File: src/rtl/if_stage_pkg.sv
// Shared pipeline definitions for the fetch stage and its neighbours.
//   JUMP_*    : 2-bit jump-select encodings, matching the ID-stage decoder
//   NOP_INSTR : bubble encoding (sll $0,$0,0)
//   RESET_PC  : fetch address loaded on reset
package if_stage_pkg;

    localparam logic [1:0] JUMP_NONE = 2'b00;
    localparam logic [1:0] JUMP_J    = 2'b01;
    localparam logic [1:0] JUMP_JR   = 2'b10;

    localparam logic [31:0] NOP_INSTR = 32'h0000_0000;
    localparam logic [31:0] RESET_PC  = 32'h0000_3000;

    // Pseudo-direct J/JAL target: top nibble of the delay-free PC+4 of the
    // jump itself, then the 26-bit instruction index shifted to a word address.
    function automatic logic [31:0] j_target(input logic [31:0] pc_plus4,
                                             input logic [31:0] instr);
        return {pc_plus4[31:28], instr[25:0], 2'b00};
    endfunction

endpackage

File: src/rtl/if_stage_npc_sel.sv
// Next-PC selection for the fetch stage (purely combinational).
// Ports:
//   pc            in  current fetch PC
//   id_valid      in  IF/ID holds a real instruction (qualifies redirects)
//   id_instr      in  IF/ID instruction (J/JAL index field)
//   id_pc_plus4   in  IF/ID PC+4 (J/JAL region bits)
//   branch_taken  in  ID-stage branch resolved taken
//   branch_target in  ID-stage branch target
//   jump          in  decoder jump select
//   jr_target     in  forwarded rs for JR/JALR
//   pc_plus4      out sequential PC (wraps modulo 2^32)
//   redirect      out a qualified redirect is requested
//   next_pc       out redirect target, or pc_plus4 when not redirecting
//   misaligned    out redirect target has a non-zero byte offset
module npc_sel
    import if_stage_pkg::*;
(
    input  logic [31:0] pc,
    input  logic        id_valid,
    input  logic [31:0] id_instr,
    input  logic [31:0] id_pc_plus4,
    input  logic        branch_taken,
    input  logic [31:0] branch_target,
    input  logic [1:0]  jump,
    input  logic [31:0] jr_target,
    output logic [31:0] pc_plus4,
    output logic        redirect,
    output logic [31:0] next_pc,
    output logic        misaligned
);

    logic [31:0] target;
    logic        req;

    assign pc_plus4 = pc + 32'd4;

    // Priority: branch, then J/JAL, then JR/JALR. The reserved encoding
    // 2'b11 falls through as "no jump".
    always_comb begin
        req    = 1'b0;
        target = pc_plus4;
        if (branch_taken) begin
            req    = 1'b1;
            target = branch_target;
        end else if (jump == JUMP_J) begin
            req    = 1'b1;
            target = j_target(id_pc_plus4, id_instr);
        end else if (jump == JUMP_JR) begin
            req    = 1'b1;
            target = jr_target;
        end
    end

    // A bubble in ID carries no control intent, so it never redirects.
    assign redirect   = req & id_valid;
    assign next_pc    = redirect ? target : pc_plus4;
    assign misaligned = redirect & (target[1:0] != 2'b00);

endmodule

File: src/rtl/if_stage.sv
// Instruction-fetch stage: PC register, next-PC selection and the IF/ID
// pipeline register feeding the decoder. No branch delay slot; every taken
// redirect inserts exactly one bubble.
// Ports:
//   clk, rst       clock (rising edge), asynchronous active-high reset
//   stall          freezes PC and IF/ID (wins over redirect)
//   branch_taken   ID-stage branch taken, branch_target its target
//   jump           00 none, 01 J/JAL, 10 JR/JALR, 11 treated as none
//   jr_target      forwarded rs for JR/JALR
//   imem_addr      instruction-memory address (always equals pc)
//   imem_rdata     instruction at imem_addr, same cycle
//   pc             current fetch PC
//   id_instr, id_pc, id_pc_plus4, id_valid   IF/ID register contents
//   align_err      sticky: some redirect target was not word aligned
module if_stage
    import if_stage_pkg::*;
#(
    parameter logic [31:0] RESET_PC_P  = RESET_PC,
    parameter logic [31:0] NOP_INSTR_P = NOP_INSTR
) (
    input  logic        clk,
    input  logic        rst,
    input  logic        stall,
    input  logic        branch_taken,
    input  logic [31:0] branch_target,
    input  logic [1:0]  jump,
    input  logic [31:0] jr_target,
    output logic [31:0] imem_addr,
    input  logic [31:0] imem_rdata,
    output logic [31:0] pc,
    output logic [31:0] id_instr,
    output logic [31:0] id_pc,
    output logic [31:0] id_pc_plus4,
    output logic        id_valid,
    output logic        align_err
);

    logic [31:0] pc_reg;
    logic [31:0] id_instr_reg;
    logic [31:0] id_pc_reg;
    logic [31:0] id_pc_plus4_reg;
    logic        id_valid_reg;
    logic        align_err_reg;

    logic [31:0] pc_plus4;
    logic [31:0] next_pc;
    logic        redirect;
    logic        misaligned;

    npc_sel u_npc_sel (
        .pc            (pc_reg),
        .id_valid      (id_valid_reg),
        .id_instr      (id_instr_reg),
        .id_pc_plus4   (id_pc_plus4_reg),
        .branch_taken  (branch_taken),
        .branch_target (branch_target),
        .jump          (jump),
        .jr_target     (jr_target),
        .pc_plus4      (pc_plus4),
        .redirect      (redirect),
        .next_pc       (next_pc),
        .misaligned    (misaligned)
    );

    always_ff @(posedge clk or posedge rst) begin
        if (rst) begin
            pc_reg          <= RESET_PC_P;
            id_instr_reg    <= NOP_INSTR_P;
            id_pc_reg       <= 32'd0;
            id_pc_plus4_reg <= 32'd0;
            id_valid_reg    <= 1'b0;
            align_err_reg   <= 1'b0;
        end else if (!stall) begin
            // A stalled redirect is held in ID by the hazard unit and
            // re-presents later, so nothing (including align_err) moves here.
            pc_reg <= next_pc;
            if (redirect) begin
                // Discard the wrong-path fetch; id_pc/id_pc_plus4 keep their
                // values so a bubble never looks like a new instruction.
                id_instr_reg <= NOP_INSTR_P;
                id_valid_reg <= 1'b0;
                if (misaligned) begin
                    align_err_reg <= 1'b1;
                end
            end else begin
                id_instr_reg    <= imem_rdata;
                id_pc_reg       <= pc_reg;
                id_pc_plus4_reg <= pc_plus4;
                id_valid_reg    <= 1'b1;
            end
        end
    end

    assign imem_addr   = pc_reg;
    assign pc          = pc_reg;
    assign id_instr    = id_instr_reg;
    assign id_pc       = id_pc_reg;
    assign id_pc_plus4 = id_pc_plus4_reg;
    assign id_valid    = id_valid_reg;
    assign align_err   = align_err_reg;

endmodule

File: config.mk
export PLATFORM = asap7
export DESIGN_NAME = if_stage
export DESIGN_NICKNAME = d
export VERILOG_FILES = /design/src/rtl/if_stage_pkg.sv /design/src/rtl/if_stage_npc_sel.sv /design/src/rtl/if_stage.sv
export SDC_FILE = /design/constraint.sdc
export NUM_CORES = 1
export LEC_CHECK = 0
export ABC_AREA = 1
export BUFFER_PORTS_ARGS = -buffer_cell BUFx2_ASAP7_75t_R
export CAP_MARGIN = 20
export CORE_MARGIN = 1
export CORE_UTILIZATION = 30
export CORNER = TC
export CTS_BUF_LIST = BUFx8_ASAP7_75t_R
export CTS_CLUSTER_SIZE = 20
export DETAILED_ROUTE_END_ITERATION = 6
export PLACE_DENSITY_LB_ADDON = 0.08
export SLEW_MARGIN = 20
export SYNTH_ARGS = -nofsm -noshare
export SYNTH_HDL_FRONTEND = slang
export SYNTH_SLANG_ARGS = --single-unit
File: constraint.sdc
# times in ps, capacitances in fF
create_clock -name clk -period 1820 [get_ports clk]
set_input_delay 364 -clock clk [delete_from_list [all_inputs] [get_ports clk]]
set_output_delay 364 -clock clk [all_outputs]
set_load 3 [all_outputs]
**Yosys cells after proc, flatten, opt, wreduce, memory -nomap -nowiden**

Index checks and enable logic that the tools add are counted.

- Flip-flop bits (word level): 130
- Logic and storage cells: 25

- Add/subtract/negate cells: 1
- Eq/ne operators: 2
- Muxes and demuxes: 9
- Bitwise logic cells: 4
- Reduce and logical (&&, ||, !) cells: 3

Operators by type and width:

| kind | number |
|---|---|
| two-way mux 32 bit | 5 |
| adder 32 x 3 -> 32 bit (second input constant) | 1 |
| two-way mux 1 bit | 4 |
| AND reduction 3 bit | 1 |
| AND 1 bit | 2 |
| equality test 2 x 1 -> 1 bit (second input constant) | 1 |
| equality test 2 bit (second input constant) | 1 |
| NOT 1 bit | 2 |
| AND reduction 2 bit | 1 |
| nonzero test 2 bit | 1 |

**Logic depth before layout (Yosys ltp)**

Gate-level depths: netlist of the first run.

- Depth after elaboration: 7
- Gate-level depth with buffers: 9
- Depth with buffers taken out: 8

**Cells and area by module**

Synthesis of the first run repeated with hierarchy kept, for this count alone.

- Cells, all modules: 1031
- Area total of the unflattened synthesis: 131.774 µm²

By module, submodules not included:

| module | instances | cells an instance | area an instance (µm²) | seq. area each (µm²) |
|---|---|---|---|---|
| if_stage | 1 | 692 | 96.767 | 49.280 |
| npc_sel | 1 | 339 | 35.007 | 0.000 |

**Worst setup path after synthesis of the first run**

Ideal clock, no wire load.

- Kind: input to register
- From: in jump[0]
- To: reg pc_reg[8] (netlist: imem_addr[8])
- Arrival time: 515.9 ps
- Required time: 1792.8 ps
- Path slack: 1277.0 ps
- Stages: 7
- Cells stage by stage: XOR2x1 -> OAI21x1 -> BUFx3 -> NOR2x2 -> BUFx4f -> NAND2x1 -> NAND3x1

- Cells in the longest elaborated chain, start to end: 6
- Elaborated cells on any way between the ends: 10
- Classes of those cells: eq/ne (2); mux (7); bitwise (1)

Ends and longest elaborated chain:

| item | RTL line | text |
|---|---|---|
| start, declared | if_stage.sv:26 | `input logic [1:0] jump,` |
| equality test 2 bit | if_stage_npc_sel.sv:48 | `end else if (jump == JUMP_JR) begin` |
| two-way mux 1 bit | if_stage_npc_sel.sv:48 |  |
| two-way mux 1 bit | if_stage_npc_sel.sv:45 | `end else if (jump == JUMP_J) begin` |
| two-way mux 1 bit | if_stage_npc_sel.sv:42 | `if (branch_taken) begin` |
| AND 1 bit | if_stage_npc_sel.sv:55 | `assign redirect = req & id_valid;` |
| two-way mux 32 bit * | if_stage_npc_sel.sv:56 | `assign next_pc = redirect ? target : pc_plus4;` |
| end signal, assigned | if_stage.sv:76 | `pc_reg <= next_pc;` |
| end, declared | if_stage.sv:38 | `logic [31:0] pc_reg;` |

Mark *: on every way between the ends. The rest lies on a longest branch, timed or not.
A chain may end at the register's enable or synchronous reset.

**Worst setup path after layout of the first run**

- From: in stall
- To: reg id_pc_reg[2] (netlist: id_pc[2])

- Cells in the longest elaborated chain, start to end: 2

Ends and longest elaborated chain:

| item | RTL line | text |
|---|---|---|
| start, declared | if_stage.sv:23 | `input logic stall,` |
| NOT 1 bit (no line) | - |  |
| AND reduction 2 bit (no line) | - |  |
| end signal, assigned | if_stage.sv:87 | `id_pc_reg <= pc_reg;` |
| end, declared | if_stage.sv:40 | `logic [31:0] id_pc_reg;` |

No other way between the ends.

==> results of run 1 <==
-- final timing paths --
path                                 from              to  slack, ps  cells past startpoint
min in group asynchronous             rst        id_pc[5]        310                      2
max in group asynchronous             rst   imem_addr[12]       1313                      4
setup / recovery                    stall        id_pc[2]       1037                      7
hold / removal             id_pc_plus4[9]  id_pc_plus4[9]         56                      1
hold reg to reg            id_pc_plus4[9]  id_pc_plus4[9]         56                      1
setup reg to reg                 id_valid   imem_addr[29]       1363                      7
-- through the flow --
step | instance area (um^2) | setup slack (ps)
final | 142 | 1037
after CTS | 141 | 1017
after global placement | 137 | 948
after global routing | 142 | 1010
after detailed placement | 137 | 943
after floorplan | 119 | 967
-- metal layers --
| layer | vias to the layer above | global-route usage [%] | wire length, um |
|---|---|---|---|
| M7 | - | 0 | 0 |
| M2 | 4926 | 21.5 | 1470 |
| M3 | 491 | 14.9 | 1370 |
| M1 | 3230 | - | - |
| M6 | 0 | 0 | 0 |
| M5 | 0 | 2.64 | 118 |
| M4 | 129 | 4.14 | 339 |
-- cells by family (layout without fill, tap and decap cells) --
family | count (synthesis) | after routing | synth area share, %
AOI/OAI and AO/OA | 246 | 246 | 25.0
and+or+nand+nor | 234 | 234 | 19.6
xor gates and xnor gates | 9 | 9 | 1.28
buffers and inverters | 230 | 446 | 11.5
DFF | 128 | 128 | 42.6
other | 1 | 128 | 0.0384
-- where the power goes --
group	switching, mW	leakage (nW)	internal [mW]
Clock	0.0317	5.26	0.0383
Combinational	0.0862	66.8	0.0526
Sequential	0.0144	20.7	0.0936
Total	0.132	92.8	0.185
-- critical path: stages --
cell and delay [ps]:
BUFx2 83, INVx2 17, BUFx3 72, AND2x2 100, BUFx3 82, NAND2x1 47
OA21x2 29
-- cell usage after synthesis --
cell type and count:
INVx2 2, AO22x1 33, OA21x2 6, BUFx3 6, NAND2x2 9, NOR2x2 5, AOI21x1 22, OR3x1 3
INVx1 143, NAND3x1 11, AND2x2 10, AO221x1 1, AOI211x1 2, BUFx6f 4, AOI22x1 38, TIEHIx1 1
DFFASRHQNx1 128, XOR2x1 1, INVx3 1, NOR2x1 66, NAND3x2 1, BUFx4f 3, OR2x2 1, OAI21x1 81
NAND2x1 91, AO21x1 63, XOR2x2 8, BUFx2 71, AND3x1 37
-- final cells by class --
class / instances / area share [%]
sequential: 128 / 34.3
clock inverter: 9 / 0.381
tap: 142 / 2.93
clock buffer: 20 / 2.47
timing repair buffer: 271 / 14.5
inverter: 146 / 4.60
multi-input combinational: 489 / 36.9
tie: 128 / 3.96
-- cells in the final DEF (no fill, tap or decap) --
| cell type | synthesis | final |
|---|---|---|
| AO22x1 | 33 | 33 |
| OR2x2 | 1 | 1 |
| BUFx3 | 6 | 6 |
| BUFx16f | 0 | 1 |
| NOR2x2 | 5 | 5 |
| NAND3x1 | 11 | 11 |
| AOI22x1 | 38 | 38 |
| BUFx2 | 71 | 263 |
| DFFASRHQNx1 | 128 | 128 |
| NAND2x1 | 91 | 91 |
| AO221x1 | 1 | 1 |
| XOR2x1 | 1 | 1 |
| AND2x2 | 10 | 10 |
| OA21x2 | 6 | 6 |
| OAI21x1 | 81 | 81 |
| AO21x1 | 63 | 63 |
| INVx3 | 1 | 2 |
| OR3x1 | 3 | 3 |
| BUFx8 | 0 | 20 |
| INVx4 | 0 | 2 |
| XOR2x2 | 8 | 8 |
| INVx2 | 2 | 8 |
| AOI211x1 | 2 | 2 |
| NAND2x2 | 9 | 9 |
| INVx1 | 143 | 143 |
| AOI21x1 | 22 | 22 |
| BUFx24 | 0 | 1 |
| TIEHIx1 | 1 | 128 |
| AND3x1 | 37 | 37 |
| NOR2x1 | 66 | 66 |
| NAND3x2 | 1 | 1 |
==> metrics.md, run 1 <==
| Metric | Value |
|---|---|
| First-pass GRT wire length | 4.84 mm |
| Via Count | 8776 |
| Setup-failing EPs final | 0 |
| Root Buffer | BUFx8 |
| Clk_skew | 4.48 ps |
| Rows | 71 |
| Vias in the first global route | 8136 |
| Power density cells | 2240 nW/um^2 |
| Worst EP arrival | 826 ps |
| Fmax achieved | 1280 MHz |
| Unrepaired setup endpoints after global routing | false |
| DPL Wire Length | 2.44 mm |
| Distinct cells, synth | 29 |
| Worst slew margin | 21.6% |
| Total of warnings raised by yosys | 1 |
| Status | completed |
| CTS tree | built |
| Pins over their slew limit | 0 |
| Routed length per instance | 2.47 um |
| Vias per cell | 6.58 |
| H-tree depth | 4 |
| Tightest Pin Transition | 251 ps |
| Clock slew at reported path FFs | 15 ps |
| 1st-pass router iterations | 4 |
| Final wirelength | 3.30 mm |
| Longest Clk Path Bufs | 2 |
| Clk sink count | 128 |
| Period Utilization, post-route | 43.0% |
| Gpl congestion | 0.550 |
| Req. time, crit path | 1863 ps |
| Starting density of the core | 30.6% |
| Layout cell share with drive strength beyond 1 | 28.8% |
| Cell taking the most area after synthesis | DFFASRHQNx1 |
| Crit start category | input pin |
| Hold_buf cts | 0 |
| Lkg Pwr | 92.8 nW |
| Setup bufs post-CTS | 0 |
| Final nets | 1283 |
| Area of the multi-input gates | 52.3 um^2 |
| CP Class | input pin to flop |
| Utilization after layout | 38.0% |
| Register Area | 48.5 um^2 |
| Synthesized instance count | 848 |
| Hold Fails Final Rpt | 0 |
| Max Cap Viol | 0 |
| Synth top area cells | DFFASRHQNx1, OAI21x1, NAND2x1 |
| Clock period minus worst slack | 783 ps |
| CTS Buf Count | 17 |
| Fin Hold WS | 56.5 ps |
| Final Total Pwr | 317 uW |
| Die height | 21.5 um |
| Worst skew pair latency | 64 ps |
| Num ports | 264 |
| Synthesized area | 114 um^2 |
| FILL cells | 1991 |
| DRC | 0 |
| Max VDD drop | 0.552 mV |
| DRT iter0 DRCs | 151 |
| Crit Path Max Fanout | 72 |
| Port-buffer cells | 263 |
| Core Area | 373 um^2 |
| DIE AREA | 462 um^2 |
| Diode count | 0 |
| Post-Layout Cell Count | 1333 |
| Setup TNS | 0 ps |
| Worst Hold Class | flop to flop |
| Area fraction of the dominant cell type after synthesis | 42.6% |
| All-Layer GR Usage | 8.70% |
| CTS resizes | 0 |
| Grt ovf | 0 |
| Syn Area/Cell | 0.134 um^2 |
| Post-route ant nets | 0 |
| Area Growth Syn to Fin | 24.2% |
| Pin count of the biggest net entering global routing | 89 |
| Kind of end point of the critical path | flop |
| Die width | 21.5 um |
| Sequential cell area fraction in the yosys report | 42.6% |
| #FFs+latches synth | 128 |
| DP Cell Count | 1302 |
Power figures use the tool's default switching activity.
==> run 2, diff against run 1 <==
- ABC_AREA: 1 -> 0
- clock period: 1820 -> 645 ps (I/O delays scaled with it)
==> run 2 against run 1 <==
Against the previous run: die area shrank 8.0%; total power grew to 3.0 times the previous value; synthesized area shrank 8.8%; first-iteration DRC count grew 57%; non-clock buffer count grew 3; critical endpoint is now imem_addr[24]; largest power group unchanged.
==> metrics.md, run 2 <==
| Metric | Value |
|---|---|
| Status | completed |
| Setup slack, reg-to-reg | 223 ps |
| Kind of end point of the critical path | flop |
| Root Buffer | BUFx8 |
| FILL cells | 1837 |
| CTS Buf Count | 17 |
| Most frequent cells in the layout | BUFx2, INVx1, DFFASRHQNx1, TIEHIx1, AO21x1 |
| DIE AREA | 424 um^2 |
| M3 Usage GRT | 15.3% |
| Vias in the first global route | 7463 |
| CTS tree | built |
| Worst R2R End | imem_addr[23] |
| Layout cell share with drive strength beyond 1 | 39.8% |
| R2r startpoint | imem_addr[2] |
| HP Start | id_pc_plus4[7] |
| DPL Wire Length | 2.30 mm |
| Clk sink count | 128 |
| Clk_skew | 5.36 ps |
| Cell taking the most area after synthesis | DFFASRHQNx1 |
| 1st-pass router iterations | 4 |
| DRT iter0 DRCs | 237 |
| Hold path depth | 1 |
| Period Utilization, post-route | 67.6% |
| Synthesized area | 104 um^2 |
| Max VDD drop | 1.58 mV |
| All-Layer GR Usage | 8.80% |
| Buffers plus inverters on the worst setup path | 2 |
| Worst Reg2Reg Path Length in Cells | 5 |
| Via Count | 8357 |
| Most common cell in the netlist | INVx1 |
| DRC | 0 |
| Clock slew at reported path FFs | 16 ps |
| Synth Flop Type | DFFASRHQNx1 |
| #FFs+latches synth | 128 |
| M4 usage | 4.43% |
| Die height | 20.6 um |
| Vias per cell | 6.82 |
| Routed length per instance | 2.57 um |
| Area fraction of the dominant cell type after synthesis | 46.7% |
| Commonest non-fill, non-tap cell in the layout | BUFx2 |
| Tightest Pin Transition | 213 ps |
| Final wirelength | 3.15 mm |
| Unrepaired setup endpoints after global routing | false |
| Hold_buf cts | 0 |
| Die width | 20.6 um |
| Core Area | 341 um^2 |
| Critical Path, Cell by Cell | BUFx2 > XOR2x2 > OAI21x1 > AND2x2 > BUFx10 > AND2x2 > AO221x1 |
| Grt ovf | 0 |
| Rows | 68 |
| Synthesized instance count | 747 |
| GR peak layer | M2 |
| Setup-failing EPs final | 0 |
| Max Cap Viol | 0 |
| Synth top area cells | DFFASRHQNx1, AO221x1, BUFx2 |
| Gpl congestion | 0.565 |
| Diode count | 0 |
| Register Area | 48.5 um^2 |
| Area Growth Syn to Fin | 27.2% |
| Hold Path End | id_pc_plus4[7] |
| Total of warnings raised by yosys | 1 |
| Post-Layout Cell Count | 1226 |
| Num ports | 264 |
| Worst EP arrival | 479 ps |
| Longest Clk Path Bufs | 2 |
| Pin count of the biggest net entering global routing | 93 |
| Setup bufs post-CTS | 0 |
| Crit Path Max Fanout | 67 |
| Starting density of the core | 30.4% |
| Fmax achieved | 2290 MHz |
| DP Cell Count | 1191 |
| Worst slew margin | 33.5% |
| Commonest cells post-synth | INVx1, DFFASRHQNx1, BUFx2 |
| M2 Resource Use GR | 21.2% |
| Worst Hold Class | flop to flop |
| H-tree depth | 4 |
| First-pass GRT wire length | 4.57 mm |
| Final nets | 1179 |
| Power density cells | 7180 nW/um^2 |
| Port-buffer cells | 263 |
| Req. time, crit path | 688 ps |
| Critical path's most frequent cell | AND2x2 |
| Async SR Flop Fraction | 100% |
| Clock period minus worst slack | 436 ps |
| Hold Fails Final Rpt | 0 |
| Area of the multi-input gates | 42.6 um^2 |
| CP Class | input pin to flop |
| Worst path top cell family by delay | simple AND/OR/NAND/NOR gates |
| Lkg Pwr | 86.3 nW |
| CP max-delay cell | AND2x2 |
| Sequential cell area fraction in the yosys report | 46.7% |
| Max incr delay on CP | 93 ps |
| Pins over their slew limit | 0 |
| Crit start category | input pin |
| Distinct cells, synth | 34 |
| Setup TNS | 0 ps |
| Post-route ant nets | 0 |
| Worst skew pair latency | 66 ps |
| Syn Area/Cell | 0.139 um^2 |
| CTS resizes | 0 |
run 2: worst max-delay path by stage:
stage                 start       endpoint  depth (start not counted)
floorplan               rst  imem_addr[12]                          1
global placement    jump[1]  imem_addr[24]                          7
detailed placement  jump[1]  imem_addr[24]                          7
CTS                 jump[1]  imem_addr[18]                          7
global route        jump[1]  imem_addr[24]                          7
finish              jump[1]  imem_addr[24]                          7
run 2: logic make-up after synthesis:
logic type,Yosys count,share of synthesized area (%)
AOI/OAI and AO/OA,222,25.2
xor gates and xnor gates,13,2.02
buffers and inverters,225,12.2
DFF,128,46.7
other,1,0.0421
and+or+nand+nor,158,13.8
run 2: layer usage:
| metal | wire length [um] | vias up |
|---|---|---|
| M7 | 0 | - |
| M6 | 0 | 0 |
| M5 | 120 | 2 |
| M4 | 320 | 141 |
| M3 | 1340 | 507 |
| M2 | 1370 | 4657 |
| M1 | - | 3050 |
run 2: per-stage QoR:
step	hold WS, ps	power [mW]	utilization, %	setup WS [ps]	area, um^2
finish	60.0	0.948	38.7	209	132
global route	62.5	0.984	38.7	202	132
CTS	61.7	0.956	38.4	216	131
detailed placement	61.2	0.749	37.1	146	127
global placement	61.5	0.748	37.1	150	127
floorplan	56.0	0.633	-	27.0	109
run 2: power by group:
part           total [mW]  leakage, nW  switching, mW  internal, mW
Sequential          0.326         21.9         0.0357         0.291
Clock               0.207         5.59         0.0970         0.110
Combinational       0.414         58.8          0.235         0.179
Total               0.948         86.3          0.368         0.580
run 2: cell type report:
cell class | count | area share, %
Tie cell | 128 | 4.24
Timing Repair Buffer | 274 | 16.0
Clock inverter | 12 | 0.618
Clock buffer | 20 | 2.65
Tap cell | 136 | 3.00
Sequential cell | 128 | 36.7
Multi-Input combinational cell | 393 | 32.2
Inverter | 135 | 4.51
